<file path="src/rtl/fetch_pkg.sv">
// rtl/fetch_pkg.sv - shared types and helpers for the instruction fetch stage
package fetch_pkg;

  typedef enum logic [1:0] {
    ST_IDLE    = 2'd0,
    ST_REQ     = 2'd1,
    ST_WAIT    = 2'd2,
    ST_DISCARD = 2'd3
  } fetch_state_t;

  localparam logic [1:0] SIZE_WORD = 2'd2;

  // Number of byte-address bits below one instruction word.
  function automatic int align_bits(input int dw);
    return $clog2(dw / 8);
  endfunction

endpackage

</file>
<file path="src/rtl/fetch_fifo.sv">
// rtl/fetch_fifo.sv - circular prefetch buffer of {pc, instr} entries with flush
module fetch_fifo #(
  parameter int W     = 32,
  parameter int DEPTH = 4
) (
  input  logic                     clk,
  input  logic                     rst_n,
  input  logic                     push,
  input  logic [W-1:0]             wdata,
  input  logic                     pop,
  input  logic                     flush,
  output logic [W-1:0]             rdata,
  output logic [$clog2(DEPTH):0]   count,
  output logic                     empty
);

  localparam int PW = $clog2(DEPTH);

  logic [W-1:0]  mem [DEPTH];
  logic [PW-1:0] wr_ptr;
  logic [PW-1:0] rd_ptr;
  logic          full;
  logic          do_push;
  logic          do_pop;

  assign empty   = (count == '0);
  assign full    = (count == (PW+1)'(DEPTH));
  // A full buffer still accepts a push when the head leaves in the same cycle.
  assign do_push = push && (!full || pop);
  assign do_pop  = pop && !empty;
  assign rdata   = mem[rd_ptr];

  always_ff @(posedge clk or negedge rst_n) begin
    if (!rst_n) begin
      wr_ptr <= '0;
      rd_ptr <= '0;
      count  <= '0;
    end else if (flush) begin
      wr_ptr <= '0;
      rd_ptr <= '0;
      count  <= '0;
    end else begin
      if (do_push) wr_ptr <= wr_ptr + PW'(1);
      if (do_pop)  rd_ptr <= rd_ptr + PW'(1);
      case ({do_push, do_pop})
        2'b10:   count <= count + (PW+1)'(1);
        2'b01:   count <= count - (PW+1)'(1);
        default: count <= count;
      endcase
    end
  end

  always_ff @(posedge clk) begin
    if (do_push && !flush) mem[wr_ptr] <= wdata;
  end

endmodule

</file>
<file path="src/rtl/fetch_unit.sv">
// rtl/fetch_unit.sv - prefetching instruction fetch stage with redirect flush
// Optional FETCH_BYPASS_EN: forward a response straight to the outputs when the queue is empty.
module fetch_unit
  import fetch_pkg::*;
#(
  parameter int            DW       = 16,
  parameter int            AW       = 16,
  parameter int            DEPTH    = 4,
  parameter logic [AW-1:0] RESET_PC = '0
) (
  input  logic          I_clk,
  input  logic          I_reset,
  input  logic          I_take,
  input  logic          I_redirect,
  input  logic [AW-1:0] I_redirect_pc,
  output logic          O_valid,
  output logic [DW-1:0] O_instr,
  output logic [AW-1:0] O_pc,
  input  logic          MEM_ready,
  output logic          MEM_exec,
  output logic [1:0]    MEM_size,
  output logic [AW-1:0] MEM_addr,
  input  logic [DW-1:0] MEM_data_in,
  input  logic          MEM_data_ready
);

  localparam int            AB         = align_bits(DW);
  localparam int            CW         = $clog2(DEPTH) + 1;
  localparam logic [AW-1:0] STEP       = AW'(DW / 8);
  localparam logic [AW-1:0] ALIGN_MASK = ~((AW'(1) << AB) - AW'(1));

  fetch_state_t     state, state_nxt;
  logic [AW-1:0]    fetch_pc;
  logic [AW-1:0]    mem_addr;
  logic [AW+DW-1:0] head;
  logic [CW-1:0]    count;
  logic             empty;
  logic             resp;
  logic             bypass;
  logic             push;
  logic             pop;

  // A response only counts when no redirect lands on the same edge.
  assign resp = (state == ST_WAIT) && MEM_data_ready && !I_redirect;
  assign pop  = I_take && !empty && !I_redirect;

`ifdef FETCH_BYPASS_EN
  assign bypass  = resp && empty;
  assign O_valid = !empty || bypass;
  assign O_pc    = !empty ? head[AW+DW-1:DW] : (bypass ? fetch_pc : '0);
  assign O_instr = !empty ? head[DW-1:0] : (bypass ? MEM_data_in : '0);
`else
  assign bypass  = 1'b0;
  assign O_valid = !empty;
  assign O_pc    = empty ? '0 : head[AW+DW-1:DW];
  assign O_instr = empty ? '0 : head[DW-1:0];
`endif

  // A forwarded entry that is consumed immediately never enters the queue.
  assign push = resp && !(bypass && I_take);

  fetch_fifo #(
    .W     (AW + DW),
    .DEPTH (DEPTH)
  ) u_fifo (
    .clk   (I_clk),
    .rst_n (I_reset),
    .push  (push),
    .wdata ({fetch_pc, MEM_data_in}),
    .pop   (pop),
    .flush (I_redirect),
    .rdata (head),
    .count (count),
    .empty (empty)
  );

  always_comb begin
    state_nxt = state;
    case (state)
      ST_IDLE:    if (!I_redirect && MEM_ready && (count < CW'(DEPTH))) state_nxt = ST_REQ;
      ST_REQ:     state_nxt = I_redirect ? ST_DISCARD : ST_WAIT;
      ST_WAIT: begin
        if (MEM_data_ready)  state_nxt = ST_IDLE;
        else if (I_redirect) state_nxt = ST_DISCARD;
      end
      ST_DISCARD: if (MEM_data_ready) state_nxt = ST_IDLE;
      default:    state_nxt = ST_IDLE;
    endcase
  end

  always_ff @(posedge I_clk or negedge I_reset) begin
    if (!I_reset) begin
      state    <= ST_IDLE;
      fetch_pc <= RESET_PC;
      mem_addr <= RESET_PC;
    end else begin
      state <= state_nxt;
      if (I_redirect)  fetch_pc <= I_redirect_pc & ALIGN_MASK;
      else if (resp)   fetch_pc <= fetch_pc + STEP;
      // Latched at issue so the address stays stable even if a redirect moves fetch_pc.
      if (state == ST_IDLE && state_nxt == ST_REQ) mem_addr <= fetch_pc;
    end
  end

  assign MEM_exec = (state == ST_REQ);
  assign MEM_size = SIZE_WORD;
  assign MEM_addr = mem_addr;

endmodule

</file>
<file path="config.mk">
export PLATFORM = ihp-sg13g2
export DESIGN_NAME = fetch_unit
export DESIGN_NICKNAME = d
export VERILOG_FILES = /design/src/rtl/fetch_pkg.sv /design/src/rtl/fetch_fifo.sv /design/src/rtl/fetch_unit.sv
export SDC_FILE = /design/constraint.sdc
export NUM_CORES = 1
export LEC_CHECK = 0
export BUFFER_PORTS_ARGS = -buffer_cell sg13g2_buf_2
export CAP_MARGIN = 10
export CELL_PAD_IN_SITES_DETAIL_PLACEMENT = 1
export CELL_PAD_IN_SITES_GLOBAL_PLACEMENT = 2
export CORE_MARGIN = 20
export CORE_UTILIZATION = 30
export CTS_BUF_LIST = sg13g2_buf_8
export CTS_CLUSTER_SIZE = 8
export DETAILED_ROUTE_END_ITERATION = 8
export PLACE_DENSITY_LB_ADDON = 0.1
export SETUP_SLACK_MARGIN = 0.2
export SYNTH_ARGS = -nofsm -noshare
export SYNTH_HDL_FRONTEND = slang
export SYNTH_SLANG_ARGS = --single-unit
</file>
<file path="constraint.sdc">
create_clock -name I_clk -period 1.8 [get_ports I_clk]
set_input_delay 0.09 -clock I_clk [delete_from_list [all_inputs] [get_ports I_clk]]
set_output_delay 0.09 -clock I_clk [all_outputs]
set_load 0.05 [all_outputs]
</file>
==> impl_metrics.tcl, run 1 <==
set metrics [dict create \
    crit_type "flop to flop" \
    maxCapViolCount 0 \
    row_count 56 \
    slowest_stage "and3_1" \
    cpPeakStageDelay_ps 380 \
    wirelength_um 28400 \
    cp-startpoint "state[1]$_DFF_PN0_" \
    pwr-share-comb_pct 19.4 \
    die_w_um 258 \
    vias_per_cell 5.68 \
    whs_path_depth 3 \
    place.gp.congestion 0.506 \
    io_buffer_count 84 \
    cp_data_arrival_time_ps 1660 \
    worstSkewPairLatency_ps 310 \
    min_path_type "primary input to flop" \
    tritoncts "built" \
    power.leakage_nw 1840 \
    worst_pin_slew_ps 394 \
    p_switching_mw 2.64 \
    powerDensity_mw_per_mm2 699 \
    period_share_pct 82.2 \
    io_pins 90 \
    drive_gt1_share_pct 18.0 \
    peakVddDrop_mv 7.38 \
    finalHoldViolCount 0 \
    hold-path-endpoint "fetch_pc[14]$_DFFE_PN0P_" \
    yosys_most_used_dff "dfrbpq_1" \
    initial_core_util_pct 30.9 \
    status "finished with violations" \
    finalCoreUtilization_pct 37.7 \
    coreArea_mm2 0.0460 \
    drv_fanout 1 \
    die_h_um 258 \
    tapCellCount 0 \
    clk_pin_slew_ps 30 \
    cts_inserted_buffers 49 \
    wl_per_cell_um 32.4 \
    grt_pass1_wl_um 43100 \
    r2r_end "u_fifo.mem[2][24]$_DFFE_PP_" \
    yosysWarnings 1 \
    finalSetupTns_ps 0 \
    seqPwrFrac_pct 55.0 \
    swShare_pct 21.7 \
    rsz0062_at_grt "false" \
    drtIter0Drc 146 \
    die-area_mm2 0.0664 \
    drv_slew 0 \
    endpoint_kind "flop" \
    skew_ps 10.2 \
    crit_required_ps 1980 \
    grt_usage_pct 5.77 \
    clock_tree.buffer_depth 3 \
    crit-reg2reg-launch "state[1]$_DFF_PN0_" \
    area_growth_pct 22.2 \
    worst_setup_path_start_kind "flop" \
    cts-root-buf "buf_8" \
    max_freq_ghz 0.676 \
    netlist_area_mm2 0.0142 \
    relSlewSlack_pct 84.3 \
    ys_ff_latch 163 \
    synth_area_leader_cell "dfrbpq_1" \
    numClockSinks 163 \
    hold_start "I_redirect_pc[14]" \
    ant_nets 0 \
    syn-mean-instance-area_um2 24.6 \
    drc 0 \
    place.detailed.hpwl_um 21000 \
    violations "max-fanout violations" \
    synth_xor_area_share_pct 1.02 \
    synthMuxAreaShare_pct 26.1 \
    via_count 4985 \
    crit_chain "nand3b_1 -> a21oi_2 -> and3_1 -> buf_4 -> mux2_1" \
    internal_power_mw 9.50 \
    min_period_ps 1480 \
    final.fill_count 3034 \
    grt-ovfl-total 0 \
    r2r_slack_ps 320 \
    setup_viol 0 \
    worstRegToRegCells 5 \
    synth_comb_area_leader "multiplexers" \
    antenna_found_initial 0 \
    synth_top_area_share_pct 56.2 \
    synthSimpleGateAreaFrac_pct 8.23 \
    htree_levels 5 \
    synth.distinct_cells 33 \
    synthCells 578 \
    drtPass1Iterations 4 \
    grt_max_degree 17 \
    pwr-share-clk_pct 25.6 \
    diodes 0 \
    synth_compound_area_share_pct 2.46 \
    grt_pass1_vias 5869 \
    fin_nets 915 \
    synth.area.top_cells "dfrbpq_1 (56%), mux2_1 (18%), mux4_1 (8.3%)" \
    path_max_fanout 8 \
    ys_seq_area_share_pct 56.2 \
]
synthesized netlist by cell type, types with 10 or more instances:
library cell and instances:
buf_1 28, nor2b_1 10, buf_2 10, mux2_1 139
o21ai_1 22, nor2_1 12, nand3_1 18, mux4_1 31
nand2_1 23, buf_8 17, and2_1 34, dfrbpq_1 163
power groups by stage:
stage	clock (mW)	sequential [mW]	combinational, mW
6_report	3.11	6.68	2.35
5_1_grt	3.34	6.77	2.55
4_1_cts	3.17	6.70	2.39
3_5_place_dp	0	6.74	2.32
3_3_place_gp	0	6.70	2.30
2_1_floorplan	0	6.83	1.58
final cells by class:
type                    instances  area, um^2  share of cell area (%)
flip-flops and latches        163        7990                    46.0
tie cells                     128         929                    5.35
clock inverters                 3        16.3                  0.0940
inverters                       9        49.0                   0.282
clock buffers                  49        1160                    6.65
multi-input cells             342        5370                    30.9
repair buffers                184        1870                    10.7
cells by family (layout without fill, tap and decap cells):
kind of cell	after synthesis	count (layout)
buffers and inverters	71	245
AO/OA/AOI/OAI	35	35
other	2	128
AND/OR/NAND/NOR	127	127
multiplexers	170	170
flip-flops	163	163
XOR/XNOR	10	10
flip-flops by register name (all words and copies together) (netlist names):
signal / cells
MEM_addr: 15
fetch_pc: 15
state: 2
u_fifo.count: 3
u_fifo.mem: 124
u_fifo.rd_ptr: 2
u_fifo.wr_ptr: 2
critical path, delay by kind of cell, from the launching register on:
kind	cells	cell delay (ps)
buffers and inverters	1	230
AOI/OAI and AO/OA	1	180
DFF	1	220
and+or+nand+nor	2	550
muxes	1	170
what timing repair did:
| item | in CTS | in global routing |
|---|---|---|
| hold endpoints to repair | 70 | 0 |
| cloned | 0 | 0 |
| setup buffers | 2 | 2 |
| pin swaps | 1 | 1 |
| resized for setup | 1 | 2 |
| hold buffers | 30 | 0 |
| endpoints found under the setup margin | 17 | 21 |
how the worst max path moves through the flow:
stage / slack, ps / end / cells after the start
2_1_floorplan: 710 / O_instr[10] / 5
3_3_place_gp: 270 / u_fifo.mem[0][28]$_DFFE_PP_ / 5
3_5_place_dp: 200 / u_fifo.mem[0][28]$_DFFE_PP_ / 5
4_1_cts: 180 / O_pc[4] / 5
5_1_grt: 210 / u_fifo.mem[2][24]$_DFFE_PP_ / 5
6_report: 320 / u_fifo.mem[2][24]$_DFFE_PP_ / 5
cells in the final DEF (no fill, tap or decap), types with 2 or more instances in the layout:
| cell type | Yosys | final |
|---|---|---|
| nand3_1 | 18 | 18 |
| nand3b_1 | 2 | 2 |
| xnor2_1 | 8 | 8 |
| a22oi_1 | 3 | 3 |
| nor2b_1 | 10 | 10 |
| or2_1 | 2 | 2 |
| tiehi | 1 | 125 |
| dlygate4sd3_1 | 0 | 30 |
| nor4_1 | 4 | 4 |
| nand2b_1 | 2 | 2 |
| buf_2 | 10 | 97 |
| a21o_1 | 3 | 3 |
| mux4_1 | 31 | 31 |
| a21oi_1 | 4 | 4 |
| nand4_1 | 3 | 3 |
| nor2_1 | 12 | 12 |
| xor2_1 | 2 | 2 |
| dfrbpq_1 | 163 | 162 |
| a221oi_1 | 2 | 2 |
| and2_1 | 34 | 34 |
| nor3_1 | 4 | 4 |
| or4_1 | 7 | 7 |
| buf_1 | 28 | 48 |
| and3_1 | 2 | 2 |
| tielo | 1 | 3 |
| o21ai_1 | 22 | 22 |
| inv_1 | 9 | 12 |
| buf_4 | 7 | 7 |
| buf_8 | 17 | 51 |
| or3_1 | 3 | 2 |
| mux2_1 | 139 | 139 |
| nand2_1 | 23 | 23 |
layer usage:
layer | track usage [%] | up-vias | wire [um]
Metal5 | 0 | - | 0
Metal4 | 0 | 0 | 65
Metal3 | 9.77 | 11 | 13200
Metal2 | 13.7 | 2284 | 15200
Metal1 | - | 2690 | -
per-stage QoR:
stage                     power [mW]  cells  hold WS (ps)  worst slack, ps  cell area [um^2]
after floorplan                 8.42    704           187              709             15100
after global placement          9.00    792           268              266             15700
after detailed placement        9.06    792           265              203             15700
after CTS                       12.3    876          1.12              183             17300
after global routing            12.7    878         0.455              210             17400
final                           12.1    878          17.8              321             17400
Note: power is estimated with default switching activity, not from simulation.
==> inputs of run 2 (changes only) <==
==> constraint.sdc (replaced) <==
create_clock -name I_clk -period 1.4 [get_ports I_clk]
set_input_delay 0.07 -clock I_clk [delete_from_list [all_inputs] [get_ports I_clk]]
set_output_delay 0.07 -clock I_clk [all_outputs]
set_load 0.05 [all_outputs]
==> run 2 against run 1 <==
  * The run still ends with max-fanout violations unresolved
  * Utilization rose by 3.9 points
  * Non-clock buffer count rose by 55
  * Global-route usage rose by 0.18 points
  * Critical path type is now flop to output port
  * Largest power group unchanged
==> impl_metrics.tcl, run 2 (synthesis results as in run 1) <==
set metrics [dict create \
    status "finished with violations" \
    violations "max-fanout violations" \
    finalHoldViolCount 0 \
    drtPass1Iterations 4 \
    io_buffer_count 84 \
    power.leakage_nw 1770 \
    die-area_mm2 0.0664 \
    worst_pin_slew_ps 246 \
    drv_slew 0 \
    pre_cts_slack_ps -2.39 \
    final_common_cell "dfrbpq_1" \
    min_path_type "primary input to flop" \
    place.detailed.hpwl_um 21400 \
    maxCapViolCount 0 \
    grt_pass1_wl_um 45000 \
    powerDensity_mw_per_mm2 843 \
    vias_per_cell 5.62 \
    drive_gt1_share_pct 23.2 \
    numClockSinks 163 \
    clk_pin_slew_ps 30 \
    diodes 0 \
    row_count 56 \
    area_growth_pct 34.9 \
    die_h_um 258 \
    relSlewSlack_pct 90.2 \
    cp_data_arrival_time_ps 1200 \
    cpMostUsedCell "buf_8" \
    via_count 5241 \
    layout_common_cells "dfrbpq_1 (157), mux2_1 (139), tiehi (125)" \
    wl_metal2_um 15800 \
    wl_metal4_um 60 \
    antenna_found_initial 0 \
    cts-root-buf "buf_8" \
    place.gp.congestion 0.506 \
    crit_chain "buf_8 -> or3_2 -> buf_16 -> buf_1 -> and2_2 -> buf_8" \
    tritoncts "built" \
    worstSkewPairLatency_ps 310 \
    grt_max_degree 17 \
    rsz0062_at_grt "true" \
    tapCellCount 0 \
    whs_ps 49.0 \
    crit_type "flop to output port" \
    max_freq_ghz 0.787 \
    regMostFlops "u_fifo.mem" \
    crit_required_ps 1330 \
    cts_inserted_buffers 49 \
    min_period_ps 1270 \
    grt_pass1_vias 6081 \
    drtIter0Drc 118 \
    drc 0 \
    setup_viol 0 \
    io_pins 90 \
    stdcell_count 933 \
    fin_nets 970 \
    fin_ws_ps 130 \
    largest_reg_flops 124 \
    grt-ovfl-total 0 \
    wl_per_cell_um 31.3 \
    path_max_fanout 6 \
    endpoint_kind "output port" \
    ant_nets 0 \
    skew_ps 7.61 \
    die_w_um 258 \
    finalCoreUtilization_pct 41.7 \
    clock_tree.buffer_depth 3 \
    initial_core_util_pct 30.9 \
    drv_fanout 1 \
    grt_usage_pct 5.95 \
    wirelength_um 29200 \
    worst_setup_path_start_kind "flop" \
    dp_cells 806 \
    peakVddDrop_mv 9.38 \
    wl_metal3_um 13400 \
    period_share_pct 90.7 \
    coreArea_mm2 0.0460 \
    slowest_stage "or3_2" \
    cpPeakStageDelay_ps 240 \
    htree_levels 5 \
]
==> run 2: cell count changes in the layout (fill, tap and decap cells not counted), moves of 3 or more <==
| cell | before | now |
|---|---|---|
| dfrbpq_2 | 1 | 6 |
| and2_2 | 0 | 8 |
| and2_1 | 34 | 26 |
| dfrbpq_1 | 162 | 157 |
| buf_4 | 7 | 27 |
| buf_2 | 97 | 64 |
| buf_8 | 51 | 88 |
| dlygate4sd3_1 | 30 | 33 |
| buf_1 | 48 | 59 |
| buf_16 | 0 | 17 |
==> run 2: layout make-up <==
cell class,count,area (um^2)
Timing Repair Buffer,239,3630
Inverter,9,49.0
Tie cell,128,929
Clock buffer,49,1160
Fill cell,2926,26800
Sequential cell,163,8000
Multi-Input combinational cell,342,5400
Clock inverter,3,16.3
==> run 2: per-layer routing <==
layer	track usage, %	up-vias	share of wire, %
Metal5	0	-	0
Metal4	0	0	0.21
Metal3	9.90	21	46
Metal2	14.3	2416	54
Metal1	-	2804	-
==> run 2: what timing repair did <==
| item | in CTS | in global routing |
|---|---|---|
| gates resized for setup | 113 | 46 |
| hold buffers | 32 | 1 |
| pin swaps | 11 | 14 |
| endpoints found under the hold margin | 80 | 5 |
| endpoints found under the setup margin | 159 | 161 |
| setup buffers | 20 | 22 |
==> run 2: worst paths after layout <==
check                           cells past startpoint                         from                           end  slack [ps]
max in group asynchronous                           4                      I_reset  u_fifo.rd_ptr[1]$_DFFE_PN0P_         620
worst max register to register                      7           state[0]$_DFF_PN0_   u_fifo.mem[3][31]$_DFFE_PP_         250
worst max-delay path                                6  u_fifo.count[0]$_DFFE_PN0P_                    O_instr[9]         130
min in group asynchronous                           2                      I_reset      MEM_addr[12]$_DFFE_PN0P_         380
worst min register to register                      2      MEM_addr[3]$_DFFE_PN0P_       MEM_addr[3]$_DFFE_PN0P_         280
worst min-delay path                                3                       I_take   u_fifo.count[2]$_DFFE_PN0P_          50
==> run 2: power breakdown <==
group | switching [mW] | internal (mW)
Clock | 1.42 | 2.57
Combinational | 1.58 | 2.01
Sequential | 0.464 | 8.12
==> run 2: worst max-delay path: cells and delay by family, from the launching register on <==
kind                   cells  cell delay, ps
buffers and inverters      4             360
and+or+nand+nor            2             340
DFF                        1             190
==> run 2: per-stage QoR <==
stage | TNS [ps] | power [mW] | area, um^2
finish | 0 | 16.2 | 19200
global placement | 0 | 11.6 | 15900
global route | 0 | 16.9 | 19200
detailed placement | -5.10 | 11.7 | 15900
CTS | 0 | 16.2 | 18500
floorplan | 0 | 10.8 | 15100
==> inputs of run 3 (changes only) <==
--- a/config.mk
+++ b/config.mk
@@ -14,6 +14,7 @@
 export CTS_BUF_LIST = sg13g2_buf_8
 export CTS_CLUSTER_SIZE = 8
 export DETAILED_ROUTE_END_ITERATION = 8
+export MAX_ROUTING_LAYER = Metal4
 export PLACE_DENSITY_LB_ADDON = 0.1
 export SETUP_SLACK_MARGIN = 0.2
 export SYNTH_ARGS = -nofsm -noshare
==> run 3 against run 2 <==
  * The flow still finishes with violations (max-fanout violations)
  * Register-to-register slack about the same
  * Die area stayed put
  * Sequential cell count unchanged
  * First-iteration DRC count rose by 14%
  * Critical path type unchanged
==> impl_metrics.tcl, run 3 (synthesis results as in run 1) <==
set metrics [dict create \
    numClockSinks 163 \
    place.gp.congestion 0.626 \
    drc 0 \
    setup_viol 0 \
    rsz0062_at_grt "true" \
    worstSkewPairLatency_ps 310 \
    fin_ws_ps 130 \
    cpMostUsedCell "buf_8" \
    fin_area_mm2 0.0192 \
    relSlewSlack_pct 90.0 \
    drv_slew 0 \
    layout_common_cells "dfrbpq_1 (157), mux2_1 (139), tiehi (125)" \
    final_common_cell "dfrbpq_1" \
    place.detailed.hpwl_um 21400 \
    wl_metal3_um 13300 \
    antenna_found_initial 0 \
    critPathTopFamily "buffers and inverters" \
    min_period_ps 1270 \
    dpl_cell_area_mm2 0.0159 \
    grt_pass1_wl_um 45100 \
    finalHoldViolCount 0 \
    io_pins 90 \
    regMostFlops "u_fifo.mem" \
    fin_nets 970 \
    ant_nets 0 \
    worst_pin_slew_ps 251 \
    die_h_um 258 \
    drtPass1Iterations 4 \
    violations "max-fanout violations" \
    clk_pin_slew_ps 30 \
    worstRegToRegCells 7 \
    crit_required_ps 1330 \
    via_count 5233 \
    crit_type "flop to output port" \
    row_count 56 \
    grt_max_degree 17 \
    powerDensity_mw_per_mm2 843 \
    period_share_pct 90.7 \
    wl_metal2_um 15700 \
    wl_per_cell_um 31.2 \
    initial_core_util_pct 30.9 \
    skew_ps 6.28 \
    io_buffer_count 84 \
    area_growth_pct 34.9 \
    endpoint_kind "output port" \
    drtIter0Drc 134 \
    max_freq_ghz 0.787 \
    tritoncts "built" \
    drv_fanout 1 \
    largest_reg_flops 124 \
    tapCellCount 0 \
    cts_inserted_buffers 49 \
    finalSetupTns_ps 0 \
    grt_usage_pct 8.23 \
    die-area_mm2 0.0664 \
    power.total_mw 16.2 \
    whs_path_depth 3 \
    cts-root-buf "buf_8" \
    pre_cts_slack_ps -2.39 \
    vias_per_cell 5.61 \
    grt-ovfl-total 0 \
    peakVddDrop_mv 9.43 \
    slowest_stage "or3_2" \
    crit_buf_inv 4 \
    wirelength_um 29100 \
    grt_pass1_vias 6114 \
    die_w_um 258 \
    status "finished with violations" \
    min_path_type "primary input to flop" \
    coreArea_mm2 0.0460 \
    worst_setup_path_start_kind "flop" \
    power.leakage_nw 1770 \
    drive_gt1_share_pct 23.2 \
    diodes 0 \
    path_max_fanout 6 \
    htree_levels 5 \
    cpPeakStageDelay_ps 240 \
    maxCapViolCount 0 \
    crit_chain "buf_8 -> or3_2 -> buf_16 -> buf_1 -> and2_2 -> buf_8" \
    cp_data_arrival_time_ps 1200 \
    wl_metal4_um 61 \
    clock_tree.buffer_depth 3 \
    critical_path_depth 6 \
]
## run 3: cell counts in the layout (fill, tap and decap cells not counted)
No cell type changed its count.
## run 3: worst reg2reg max path, stage by stage (launching register included)
cell and delay [ps]:
dfrbpq_2 180, nand3b_1 100, buf_4 100, a21oi_2 100, and3_2 190, buf_8 110
buf_8 90, mux2_1 160
## run 3: worst paths after layout
kind	slack (ps)	endpoint	start
hold reg to reg	280	MEM_addr[3]$_DFFE_PN0P_	MEM_addr[3]$_DFFE_PN0P_
min in group asynchronous	390	MEM_addr[12]$_DFFE_PN0P_	I_reset
max in group asynchronous	620	u_fifo.rd_ptr[1]$_DFFE_PN0P_	I_reset
hold / removal	40	u_fifo.count[2]$_DFFE_PN0P_	I_take
setup reg to reg	250	u_fifo.mem[3][28]$_DFFE_PP_	state[0]$_DFF_PN0_
setup / recovery	130	O_instr[9]	u_fifo.count[0]$_DFFE_PN0P_
## run 3: layout make-up
type,count,area [um^2]
timing repair buffer,239,3630
multi-input combinational,342,5400
inverter,9,49.0
fill,2926,26800
clock inverter,3,16.3
sequential,163,8000
clock buffer,49,1160
tie,128,929
## run 3: routing by layer
layer	vias to the layer above	track usage, %	part of all wire (%)
Metal5	-	-	0
Metal4	0	0	0.21
Metal3	18	9.88	46
Metal2	2413	14.4	54
Metal1	2802	-	-
## run 3: what timing repair did
item | in CTS | in global routing
endpoints found under the hold margin | 80 | 5
hold buffers | 32 | 1
endpoints found under the setup margin | 159 | 161
gates resized for setup | 113 | 46
cloned | 0 | 0
setup buffers | 20 | 22
pin swaps | 11 | 14
## run 3: through the flow
step                hold WS [ps]  cells  utilization (%)
floorplan                    167    704                -
global placement             246    806             34.5
detailed placement           246    806             34.5
CTS                         1.04    910             40.2
global route                34.8    933             41.7
finish                      42.7    933             41.7
## run 3: power by group
| part | switching, mW | internal, mW |
|---|---|---|
| Clock | 1.42 | 2.57 |
| Combinational | 1.58 | 2.01 |
| Sequential | 0.464 | 8.12 |
| Total | 3.47 | 12.7 |
